$ cat config.mk
export PLATFORM = asap7
export DESIGN_NAME = fetch_unit
export DESIGN_NICKNAME = d
export VERILOG_FILES = /design/src/rtl/fetch_unit.sv
export SDC_FILE = /design/constraint.sdc
export NUM_CORES = 1
export LEC_CHECK = 0
export ABC_AREA = 0
export BUFFER_PORTS_ARGS = -buffer_cell BUFx3_ASAP7_75t_R
export CORE_MARGIN = 2.5
export CORE_UTILIZATION = 35
export CORNER = TC
export CTS_CLUSTER_SIZE = 12
export DETAILED_ROUTE_END_ITERATION = 6
export RECOVER_POWER = 100
export SLEW_MARGIN = 30
export SYNTH_ARGS = -nofsm -noshare
export SYNTH_HDL_FRONTEND = slang
export SYNTH_SLANG_ARGS = --single-unit
$ cat constraint.sdc
# times in ps, capacitances in fF
create_clock -name clk -period 1770 [get_ports clk]
set_clock_uncertainty 10 [all_clocks]
set_input_delay 354 -clock clk [delete_from_list [all_inputs] [get_ports clk]]
set_output_delay 354 -clock clk [all_outputs]
set_load 1 [all_outputs]
$ cat src/rtl/fetch_unit.sv
// Instruction fetch stage: owns the PC, issues word requests to instruction memory
// and buffers returned words with their PCs in a 2-entry queue for the decode register.
module fetch_unit #(
  parameter logic [31:0] RESET_VECTOR = 32'h0000_0000,
  parameter logic [31:0] NOP_INSTR    = 32'h0000_0013
) (
  input  logic        clk,
  input  logic        reset,
  input  logic        StallF,
  input  logic [1:0]  PCSrcE,
  input  logic [31:0] PCTargetE,
  input  logic [31:0] ALUResultE,
  output logic        imem_req_valid,
  input  logic        imem_req_ready,
  output logic [31:0] imem_addr,
  input  logic        imem_rsp_valid,
  input  logic [31:0] imem_rsp_data,
  output logic [31:0] InstrF,
  output logic [31:0] PCF,
  output logic [31:0] PCPlus4F,
  output logic        InstrValidF
);

  // Handshake: a request transfers on a cycle where imem_req_valid & imem_req_ready.
  // Once raised, valid/addr stay stable until ready unless a redirect withdraws them.
  // Responses return in request order with no backpressure.

  logic [31:0] fetch_pc;
  logic [1:0]  outstanding;
  logic [1:0]  discard;
  logic [1:0]  count;

  logic [31:0] fifo_instr [2];
  logic [31:0] fifo_pc    [2];
  logic        rd_ptr;
  logic        wr_ptr;

  logic [31:0] shadow_pc [2];
  logic        sh_rd;
  logic        sh_wr;

  logic        redirect;
  logic [31:0] raw_target;
  logic [31:0] target;
  logic        pop;
  logic        req_fire;
  logic        rsp_fire;
  logic        push;
  logic        drop;
  logic [2:0]  in_use;

  assign redirect   = (PCSrcE == 2'b01) | (PCSrcE == 2'b10);
  assign raw_target = (PCSrcE == 2'b10) ? (ALUResultE & 32'hFFFF_FFFE) : PCTargetE;
  assign target     = raw_target & 32'hFFFF_FFFC;

  assign InstrValidF = (count != 2'd0);
  assign pop         = InstrValidF & ~StallF & ~redirect;

  // Credit counts buffered words plus words in flight, including ones to be discarded.
  assign in_use         = {1'b0, outstanding} + {1'b0, count} - {2'b00, pop};
  assign imem_req_valid = ~reset & ~redirect & (in_use < 3'd2);
  assign imem_addr      = fetch_pc;
  assign req_fire       = imem_req_valid & imem_req_ready;

  assign rsp_fire = imem_rsp_valid & (outstanding != 2'd0);
  assign push     = rsp_fire & (discard == 2'd0) & ~redirect;
  assign drop     = rsp_fire & (discard != 2'd0);

  assign InstrF   = InstrValidF ? fifo_instr[rd_ptr] : NOP_INSTR;
  assign PCF      = InstrValidF ? fifo_pc[rd_ptr] : 32'd0;
  assign PCPlus4F = PCF + 32'd4;

  always_ff @(posedge clk or posedge reset) begin
    if (reset) begin
      fetch_pc      <= RESET_VECTOR;
      outstanding   <= 2'd0;
      discard       <= 2'd0;
      count         <= 2'd0;
      rd_ptr        <= 1'b0;
      wr_ptr        <= 1'b0;
      sh_rd         <= 1'b0;
      sh_wr         <= 1'b0;
      fifo_instr[0] <= 32'd0;
      fifo_instr[1] <= 32'd0;
      fifo_pc[0]    <= 32'd0;
      fifo_pc[1]    <= 32'd0;
      shadow_pc[0]  <= 32'd0;
      shadow_pc[1]  <= 32'd0;
    end else begin
      // The shadow queue tracks every accepted request, kept or discarded alike.
      if (rsp_fire) begin
        sh_rd <= ~sh_rd;
      end
      if (req_fire) begin
        shadow_pc[sh_wr] <= fetch_pc;
        sh_wr            <= ~sh_wr;
      end

      if (redirect) begin
        count       <= 2'd0;
        rd_ptr      <= 1'b0;
        wr_ptr      <= 1'b0;
        fetch_pc    <= target;
        outstanding <= outstanding - {1'b0, rsp_fire};
        discard     <= outstanding - {1'b0, rsp_fire};
      end else begin
        if (req_fire) begin
          fetch_pc <= fetch_pc + 32'd4;
        end
        outstanding <= outstanding + {1'b0, req_fire} - {1'b0, rsp_fire};
        if (drop) begin
          discard <= discard - 2'd1;
        end
        if (push) begin
          fifo_instr[wr_ptr] <= imem_rsp_data;
          fifo_pc[wr_ptr]    <= shadow_pc[sh_rd];
          wr_ptr             <= ~wr_ptr;
        end
        if (pop) begin
          rd_ptr <= ~rd_ptr;
        end
        count <= count + {1'b0, push} - {1'b0, pop};
      end
    end
  end

endmodule

$ cat asap7_excerpts/config.mk
# Excerpt of asap7/config.mk
# A value set with ?= is a default, which the design's own settings replace.
export DONT_USE_CELLS          = *x1p*_ASAP7* *xp*_ASAP7*
export DONT_USE_CELLS          += SDF* ICG*
export MIN_ROUTING_LAYER       ?= M2
export MIN_CLK_ROUTING_LAYER   ?= M4
export MAX_ROUTING_LAYER       ?= M7
$ cat asap7_excerpts/tech.lef
# Excerpt of asap7/lef/asap7_tech_1x_201209.lef
LAYER M1
  TYPE ROUTING ;
  DIRECTION VERTICAL ;
  PITCH 0.036 ;
  WIDTH 0.018 ;
END M1
LAYER M2
  TYPE ROUTING ;
  DIRECTION HORIZONTAL ;
  WIDTH 0.018 ;
  PITCH 0.045 0.036 ;
END M2
LAYER M3
  TYPE ROUTING ;
  DIRECTION VERTICAL ;
  PITCH 0.036 ;
  WIDTH 0.018 ;
END M3
LAYER M4
  TYPE ROUTING ;
  DIRECTION HORIZONTAL ;
  PITCH 0.048 ;
  WIDTH 0.024 ;
END M4
LAYER M5
  TYPE ROUTING ;
  DIRECTION VERTICAL ;
  PITCH 0.048 ;
  WIDTH 0.024 ;
END M5
LAYER M6
  TYPE ROUTING ;
  DIRECTION HORIZONTAL ;
  PITCH 0.064 ;
  WIDTH 0.032 ;
END M6
LAYER M7
  TYPE ROUTING ;
  DIRECTION VERTICAL ;
  PITCH 0.064 ;
  WIDTH 0.032 ;
  TYPE ROUTING ;
  DIRECTION VERTICAL ;
END M7
# Excerpt of asap7/lef/asap7sc7p5t_28_R_1x_220121a.lef
SITE asap7sc7p5t
  CLASS CORE ;
  SIZE 0.054 BY 0.270 ;
END asap7sc7p5t
$ cat asap7_excerpts/setRC.tcl
# Excerpt of asap7/setRC.tcl
# kohm/um and fF/um, for estimates until the routed wires are extracted.
set_layer_rc -layer M2 -resistance 4.62311E-02 -capacitance 1.84542E-01
set_layer_rc -layer M3 -resistance 3.63251E-02 -capacitance 1.53955E-01
set_layer_rc -layer M4 -resistance 2.03083E-02 -capacitance 1.89434E-01
set_layer_rc -layer M5 -resistance 1.93005E-02 -capacitance 1.71593E-01
set_layer_rc -layer M6 -resistance 1.18619E-02 -capacitance 1.76146E-01
set_layer_rc -layer M7 -resistance 1.25311E-02 -capacitance 1.47030E-01
set_wire_rc -signal -resistance 3.23151E-02 -capacitance 1.73323E-01
set_wire_rc -clock -resistance 5.13971E-02 -capacitance 1.44549E-01
$ cat asap7_excerpts/cells.lib
/* An excerpt, not the whole library; the values are those that the flow read. Cells: for some kinds
   of gate, the type with the most instances after synthesis. It also covers part of the worst setup
   path after layout. Delay tables are given for some arcs of that path, cut to the rows and columns
   near its slews and loads. Units and nominal conditions, the same in each file, are given once.
   Everything else is left out. */
/* asap7/lib/NLDM/asap7sc7p5t_INVBUF_RVT_TT_nldm_220122.lib.gz */
library (asap7sc7p5t_INVBUF_RVT_TT_nldm_211120) {
  delay_model : table_lookup;
  capacitive_load_unit (1,ff);
  leakage_power_unit : "1pW";
  time_unit : "1ps";
  voltage_unit : "1V";
  nom_temperature : 25;
  nom_voltage : 0.7;
  operating_conditions (PVT_0P7V_25C) {
    process : 1;
    temperature : 25;
    voltage : 0.7;
  }
  lu_table_template (delay_template_7x7_x1) {
    variable_1 : input_net_transition;
    variable_2 : total_output_net_capacitance;
  }
  cell (BUFx2_ASAP7_75t_R) {
    area : 0.0729;
    pin (Y) {
      direction : output;
      function : "A";
      timing () {
        related_pin : "A";
        timing_sense : positive_unate;
        timing_type : combinational;
        cell_rise (delay_template_7x7_x1) {
          index_1 ("20, 40, 80");
          index_2 ("46.08, 92.16");
          values ( \
            "111.526, 202.637", \
            "117.088, 208.215", \
            "124.755, 215.846" \
          );
        }
      }
    }
    pin (A) {
      direction : input;
      capacitance : 0.534279;
      rise_capacitance : 0.534279;
      fall_capacitance : 0.53423;
    }
  }
  cell (INVx1_ASAP7_75t_R) {
    area : 0.04374;
    pin (Y) {
      direction : output;
      function : "!A";
      timing () {
        related_pin : "A";
        timing_sense : negative_unate;
        timing_type : combinational;
        cell_fall (delay_template_7x7_x1) {
          index_1 ("80, 160, 320");
          index_2 ("2.88, 5.76, 11.52, 23.04");
          values ( \
            "33.1966, 47.1425, 68.0362, 105.158", \
            "44.3655, 63.7283, 92.1292, 134.491", \
            "58.5851, 85.3283, 124.678, 182.428" \
          );
        }
      }
    }
    pin (A) {
      direction : input;
      capacitance : 0.619928;
      rise_capacitance : 0.619928;
      fall_capacitance : 0.619647;
    }
  }
}
/* asap7/lib/NLDM/asap7sc7p5t_OA_RVT_TT_nldm_211120.lib.gz */
library (asap7sc7p5t_OA_RVT_TT_nldm_211120) {
  lu_table_template (delay_template_7x7_x1) {
    variable_1 : input_net_transition;
    variable_2 : total_output_net_capacitance;
  }
  cell (OA21x2_ASAP7_75t_R) {
    area : 0.10206;
    leakage_power () {
      value : 177.822;
    }
    pin (Y) {
      direction : output;
      function : "(A1 * B) + (A2 * B)";
    }
    pin (A1) {
      direction : input;
      capacitance : 0.554684;
      rise_capacitance : 0.547145;
      fall_capacitance : 0.554684;
    }
    pin (A2) {
      direction : input;
      capacitance : 0.584891;
      rise_capacitance : 0.583924;
      fall_capacitance : 0.584891;
    }
    pin (B) {
      direction : input;
      capacitance : 0.572654;
      rise_capacitance : 0.572654;
      fall_capacitance : 0.565111;
    }
  }
  cell (OAI21x1_ASAP7_75t_R) {
    area : 0.11664;
    pin (Y) {
      direction : output;
      function : "(!A1 * !A2) + (!B)";
      timing () {
        related_pin : "A1";
        timing_sense : negative_unate;
        timing_type : combinational;
        cell_rise (delay_template_7x7_x1) {
          index_1 ("40, 80, 160");
          index_2 ("1.44, 2.88");
          values ( \
            "23.4895, 30.292", \
            "30.8957, 39.9554", \
            "41.0289, 53.0984" \
          );
        }
      }
    }
    pin (A1) {
      direction : input;
      capacitance : 1.1124;
      rise_capacitance : 1.1124;
      fall_capacitance : 1.09705;
    }
    pin (A2) {
      direction : input;
      capacitance : 0.952497;
      rise_capacitance : 0.952497;
      fall_capacitance : 0.952422;
    }
    pin (B) {
      direction : input;
      capacitance : 1.25069;
      rise_capacitance : 1.24855;
      fall_capacitance : 1.25069;
    }
  }
}
/* asap7/lib/NLDM/asap7sc7p5t_SEQ_RVT_TT_nldm_220123.lib */
library (asap7sc7p5t_SEQ_RVT_TT_nldm_220123) {
  cell (DFFASRHQNx1_ASAP7_75t_R) {
    area : 0.37908;
    leakage_power () {
      value : 288.555;
    }
    pin (QN) {
      direction : output;
      function : "IQN";
    }
    pin (CLK) {
      direction : input;
      capacitance : 0.462899;
      rise_capacitance : 0.462899;
      fall_capacitance : 0.461096;
    }
    pin (D) {
      direction : input;
      capacitance : 0.561679;
      rise_capacitance : 0.561679;
      fall_capacitance : 0.558755;
    }
    pin (RESETN) {
      direction : input;
      capacitance : 0.73979;
      rise_capacitance : 0.73979;
      fall_capacitance : 0.737324;
    }
    pin (SETN) {
      direction : input;
      capacitance : 1.07945;
      rise_capacitance : 1.07724;
      fall_capacitance : 1.07945;
    }
    ff (IQN,IQNN) {
      clear : "!SETN";
      clocked_on : "CLK";
      next_state : "!D";
      preset : "!RESETN";
    }
  }
}
/* asap7/lib/NLDM/asap7sc7p5t_SIMPLE_RVT_TT_nldm_211120.lib.gz */
library (asap7sc7p5t_SIMPLE_RVT_TT_nldm_211120) {
  lu_table_template (delay_template_7x7_x1) {
    variable_1 : input_net_transition;
    variable_2 : total_output_net_capacitance;
  }
  cell (AND4x1_ASAP7_75t_R) {
    area : 0.10206;
    pin (Y) {
      direction : output;
      function : "(A * B * C * D)";
      timing () {
        related_pin : "D";
        timing_sense : positive_unate;
        timing_type : combinational;
        cell_rise (delay_template_7x7_x1) {
          index_1 ("20, 40, 80");
          index_2 ("1.44, 2.88, 5.76");
          values ( \
            "36.2086, 43.1849, 55.4628", \
            "38.8643, 45.865, 58.1706", \
            "42.8539, 50.0161, 62.5208" \
          );
        }
      }
    }
    pin (A) {
      direction : input;
      capacitance : 0.59462;
      rise_capacitance : 0.593463;
      fall_capacitance : 0.59462;
    }
    pin (B) {
      direction : input;
      capacitance : 0.552521;
      rise_capacitance : 0.552521;
      fall_capacitance : 0.541169;
    }
    pin (C) {
      direction : input;
      capacitance : 0.549304;
      rise_capacitance : 0.549304;
      fall_capacitance : 0.53609;
    }
    pin (D) {
      direction : input;
      capacitance : 0.567779;
      rise_capacitance : 0.567779;
      fall_capacitance : 0.554802;
    }
  }
  cell (NAND2x1_ASAP7_75t_R) {
    area : 0.08748;
    leakage_power () {
      value : 91.2355;
    }
    pin (Y) {
      direction : output;
      function : "(!A) + (!B)";
    }
    pin (A) {
      direction : input;
      capacitance : 0.990183;
      rise_capacitance : 0.990183;
      fall_capacitance : 0.953971;
    }
    pin (B) {
      direction : input;
      capacitance : 0.990331;
      rise_capacitance : 0.988843;
      fall_capacitance : 0.990331;
    }
  }
}
Cells and area after synthesis, for the excerpt's cell types
Instances and area
  DFFASRHQNx1: count 224, total area 84.914 um^2
  NAND2x1: count 177, total area 15.484 um^2
  OA21x2: count 144, total area 14.697 um^2
  INVx1: count 132, total area 5.774 um^2
  BUFx2: count 122, total area 8.894 um^2
  OAI21x1: count 16, total area 1.866 um^2
  AND4x1: count 15, total area 1.531 um^2
  types not in the excerpt (30): count 525, total area 54.675 um^2
  total: count 1355, total area 187.834 um^2

Cell delays on the worst setup path of the routed design
With extracted wires. A load is pins plus wire; the timer also models wire resistance, so a delay can differ from the table's value at that load.
Start of the path
  path type: register to output
  clock arrival at the launching flip-flop: 89.6 ps
Arcs
  DFFASRHQNx1: arc CLK to QN, edge in and out rise to rise, wire delay to the input 0.0 ps, slew at the input 11.6 ps, load capacitance 1.24 fF, cell delay 57.3 ps
  BUFx2: arc A to Y, edge in and out rise to rise, wire delay to the input 0.1 ps, slew at the input 24.0 ps, load capacitance 70.82 fF, cell delay 146.0 ps
  INVx1: arc A to Y, edge in and out rise to fall, wire delay to the input 24.5 ps, slew at the input 353.3 ps, load capacitance 9.90 fF, cell delay 117.9 ps
  OAI21x1: arc A1 to Y, edge in and out fall to rise, wire delay to the input 3.6 ps, slew at the input 158.0 ps, load capacitance 2.07 fF, cell delay 46.0 ps
  AND4x1: arc D to Y, edge in and out rise to rise, wire delay to the input 0.1 ps, slew at the input 53.9 ps, load capacitance 2.60 fF, cell delay 45.8 ps
  AND3x1: arc C to Y, edge in and out rise to rise, wire delay to the input 0.5 ps, slew at the input 31.8 ps, load capacitance 13.33 fF, cell delay 77.0 ps
  AND4x1: arc B to Y, edge in and out rise to rise, wire delay to the input 4.4 ps, slew at the input 129.6 ps, load capacitance 2.28 fF, cell delay 56.1 ps
  XOR2x2: arc B to Y, edge in and out rise to fall, wire delay to the input 0.6 ps, slew at the input 30.5 ps, load capacitance 1.19 fF, cell delay 31.1 ps
  BUFx2: arc A to Y, edge in and out fall to fall, wire delay to the input 0.2 ps, slew at the input 11.0 ps, load capacitance 1.37 fF, cell delay 20.3 ps
At the end point
  data arrival time: 721.0 ps
  required time: 1406.0 ps
  slack: 685.0 ps

==> results.yml <==
critical_path:
  cp-start-kind: "flip-flop"
  timing.critical_path.fanout_max: 81
  element_type_at_the_critical_path_end: "output port"
  critical_path_required_ps: 1406
  arrival_ps: 721
  worst-setup-path-type: "flip-flop to output port"
cells_and_area:
  layout_common_cells: "DFFASRHQNx1_ASAP7_75t_R (224), TIEHIx1_ASAP7_75t_R (224), NAND2x1_ASAP7_75t_R (177), OA21x2_ASAP7_75t_R (144), BUFx2_ASAP7_75t_R (141)"
  layout-drive-gt1-share_pct: 37.06
  layout.core_utilization_pct: 41.34
  syn_to_final_growth_pct: 16.75
  antenna_cells_inserted: 0
  fin_nets: 1822
  layout.cells.non_filler: 1889
die:
  floorplan.initialDensity_pct: 35.41
  die_x_um: 28.17
  coreArea_sq_um: 530.4
  die_area_sq_um: 793.3
  die_height_um: 28.17
  boundaryPins: 233
  placementRows: 85
status:
  violations: "slew limit"
  status: "finished with violations"
clock_network:
  clkSinkCount: 224
  clk_tree_root_cell: "BUFx8_ASAP7_75t_R"
  postCtsHoldBufs: 0
  worst_skew_pair.late_latency_ps: 90
  cts_resized: 0
  clkSlewWorstSetupHoldPaths_ps: 12
  cts-root-to-sink-buffers: 3
  cts_htree_levels: 1
  post-cts-setup-buffers: 0
  tritoncts: "done"
  numCtsBuffers: 22
grt:
  overflow_left_after_global_routing: 0
  pin_count_of_the_biggest_net_entering_global_routing: 112
  grt.total_usage_pct: 6.681
  vias_in_the_first_global_route: 11620
  grt_first_pass_wirelength_um: 6838
synth:
  synth_seq_cells: 224
  post_synthesis_cells: 1355
  yosys_warnings: 1
  synthDistinctLibCells: 37
  async_flop_share_pct: 100.0
  syn-cell-area_sq_um: 187.8
  synth_area_per_cell_sq_um: 0.1386
  postSynth.topFlopCell: "DFFASRHQNx1_ASAP7_75t_R"
  register_area_share_after_synthesis_pct: 45.21
placement:
  dp_cell_count: 1859
  placement.io_buffers: 222
  placed_wire_length_estimate_um: 3239
  place.gp.congestion: 0.5388
timing:
  hold_violations: 0
  timing.final.setup_violations: 0
  totalNegativeSetupSlack_ps: 0
  worst_slew_pin_slew_ps: 358.8
  unrepaired_setup_endpoints_after_global_routing: "false"
  achievable-frequency_mhz: 921.7
  fin_crit_sh_pct: 61.30
  drv_slew: 82
  timing.final.crit_period_ps: 1085
  maxSlewHeadroom_pct: -12.13
  holdWs_ps: 48.09
pwr:
  leakage_nw: 167.6
  power.total_w: 0.0006293
  worst_ir_drop_vdd_uv: 1134
  p_per_area_mw_per_mm2: 2870
routing:
  wire_per_inst_um: 2.418
  drtIter0Drc: 255
  totalWireLength_um: 4567
  drcViolationCount: 0
  route.vias.total: 13142
  drt.antenna.violating_nets: 0
  detailed_routing_iteration_count_for_the_pre_antenna_repair_pass: 4
  drt_via_density: 6.957
hold_path:
  hold_path.class: "flip-flop to flip-flop"
job:
  timing.max_cap.violations: 0
==> cell families (layout without fill, tap and decap cells) <==
family | count (synthesis) | count (layout) | synth area share [%]
simple gates | 428 | 428 | 20.17
buf+inv | 262 | 398 | 8.243
flops | 224 | 224 | 45.21
other cells | 2 | 230 | 0.04657
xor+xnor | 30 | 30 | 2.562
compound gates | 409 | 409 | 23.77
==> area by class of cell <==
cell class / count / area [sq um]
Tap cell: 170 / 4.957
Sequential cell: 224 / 84.91
Multi-Input combinational cell: 867 / 87.35
Fill cell: 2659 / 311.1
Clock buffer: 23 / 6.940
Inverter: 132 / 5.774
Timing Repair Buffer: 242 / 19.23
Tie cell: 230 / 10.06
Clock inverter: 1 / 0.07290
==> critical path, stage by stage (launching register included) <==
cell and delay, ps:
DFFASRHQNx1_ASAP7_75t_R 57, BUFx2_ASAP7_75t_R 146, INVx1_ASAP7_75t_R 118, OAI21x1_ASAP7_75t_R 46, AND4x1_ASAP7_75t_R 46, AND3x1_ASAP7_75t_R 77
AND4x1_ASAP7_75t_R 56, XOR2x2_ASAP7_75t_R 31, BUFx2_ASAP7_75t_R 20
==> synthesized netlist by cell type (2+ instances only) <==
cell type,count,share of area [%]
OAI21x1_ASAP7_75t_R,16,0.99
AND3x1_ASAP7_75t_R,30,1.4
NAND2x1_ASAP7_75t_R,177,8.2
DFFASRHQNx1_ASAP7_75t_R,224,45
BUFx2_ASAP7_75t_R,122,4.7
AND2x2_ASAP7_75t_R,79,3.7
OR2x2_ASAP7_75t_R,47,2.2
OA211x2_ASAP7_75t_R,62,3.9
AO32x1_ASAP7_75t_R,4,0.25
XNOR2x2_ASAP7_75t_R,12,1.0
NOR2x1_ASAP7_75t_R,41,1.9
OR4x1_ASAP7_75t_R,6,0.33
AO22x1_ASAP7_75t_R,8,0.56
AO221x1_ASAP7_75t_R,3,0.23
INVx1_ASAP7_75t_R,132,3.1
OA21x2_ASAP7_75t_R,144,7.8
OR3x1_ASAP7_75t_R,28,1.3
BUFx3_ASAP7_75t_R,5,0.23
AND4x1_ASAP7_75t_R,15,0.82
XOR2x2_ASAP7_75t_R,18,1.5
OA22x2_ASAP7_75t_R,5,0.39
AO21x1_ASAP7_75t_R,90,4.2
AOI22x1_ASAP7_75t_R,29,2.3
OR5x1_ASAP7_75t_R,3,0.19
AOI21x1_ASAP7_75t_R,40,2.5
BUFx4f_ASAP7_75t_R,2,0.12
OAI22x1_ASAP7_75t_R,3,0.23
==> routing by layer <==
metal  share of wire (%)  vias to the layer above  wire, um  GRT usage, %
M7                     0                        -         0             0
M6                     0                        0         0             0
M5                   3.2                        0       147         1.604
M4                    11                      131       498         2.694
M3                    43                      687      1981         11.97
M2                    42                     7373      1939         16.58
M1                     -                     4951         -             -
==> power by group <==
| group | internal, W | leakage (nW) | switching [W] |
|---|---|---|---|
| clock network | 0.0000827 | 11.0 | 0.0000564 |
| registers | 0.000226 | 38.6 | 0.0000475 |
| logic | 0.000117 | 118 | 0.0000995 |
==> registers in the layout, summed over array words and instances, names as in the netlist <==
signal and flops:
sh_wr 1, fifo_pc 60, shadow_pc 60, discard 2, sh_rd 1, outstanding 2, fifo_instr 64, rd_ptr 1
imem_addr 30, count 2, wr_ptr 1
==> path summary, 6_finish.rpt <==
| kind | end | cells past startpoint | slack [ps] | startpoint |
|---|---|---|---|---|
| hold / removal | shadow_pc[44] | 1 | 48 | shadow_pc[44] |
| hold reg to reg | shadow_pc[44] | 1 | 48 | shadow_pc[44] |
| setup reg to reg | fifo_instr[58] | 9 | 1244 | outstanding[0] |
| min in group asynchronous | fifo_instr[56] | 3 | 337 | reset |
| setup / recovery | PCPlus4F[31] | 8 | 685 | rd_ptr |
| max in group asynchronous | fifo_pc[42] | 7 | 829 | reset |
==> metrics by stage <==
| step | setup WS, ps | instance area (sq um) |
|---|---|---|
| detailed placement | 871.6 | 213.9 |
| global route | 648.1 | 219.3 |
| CTS | 823.0 | 220.9 |
| floorplan | 223.2 | 197.8 |
| global placement | 871.3 | 213.9 |
| finish | 685.0 | 219.3 |
Power figures use the tool's default switching activity.
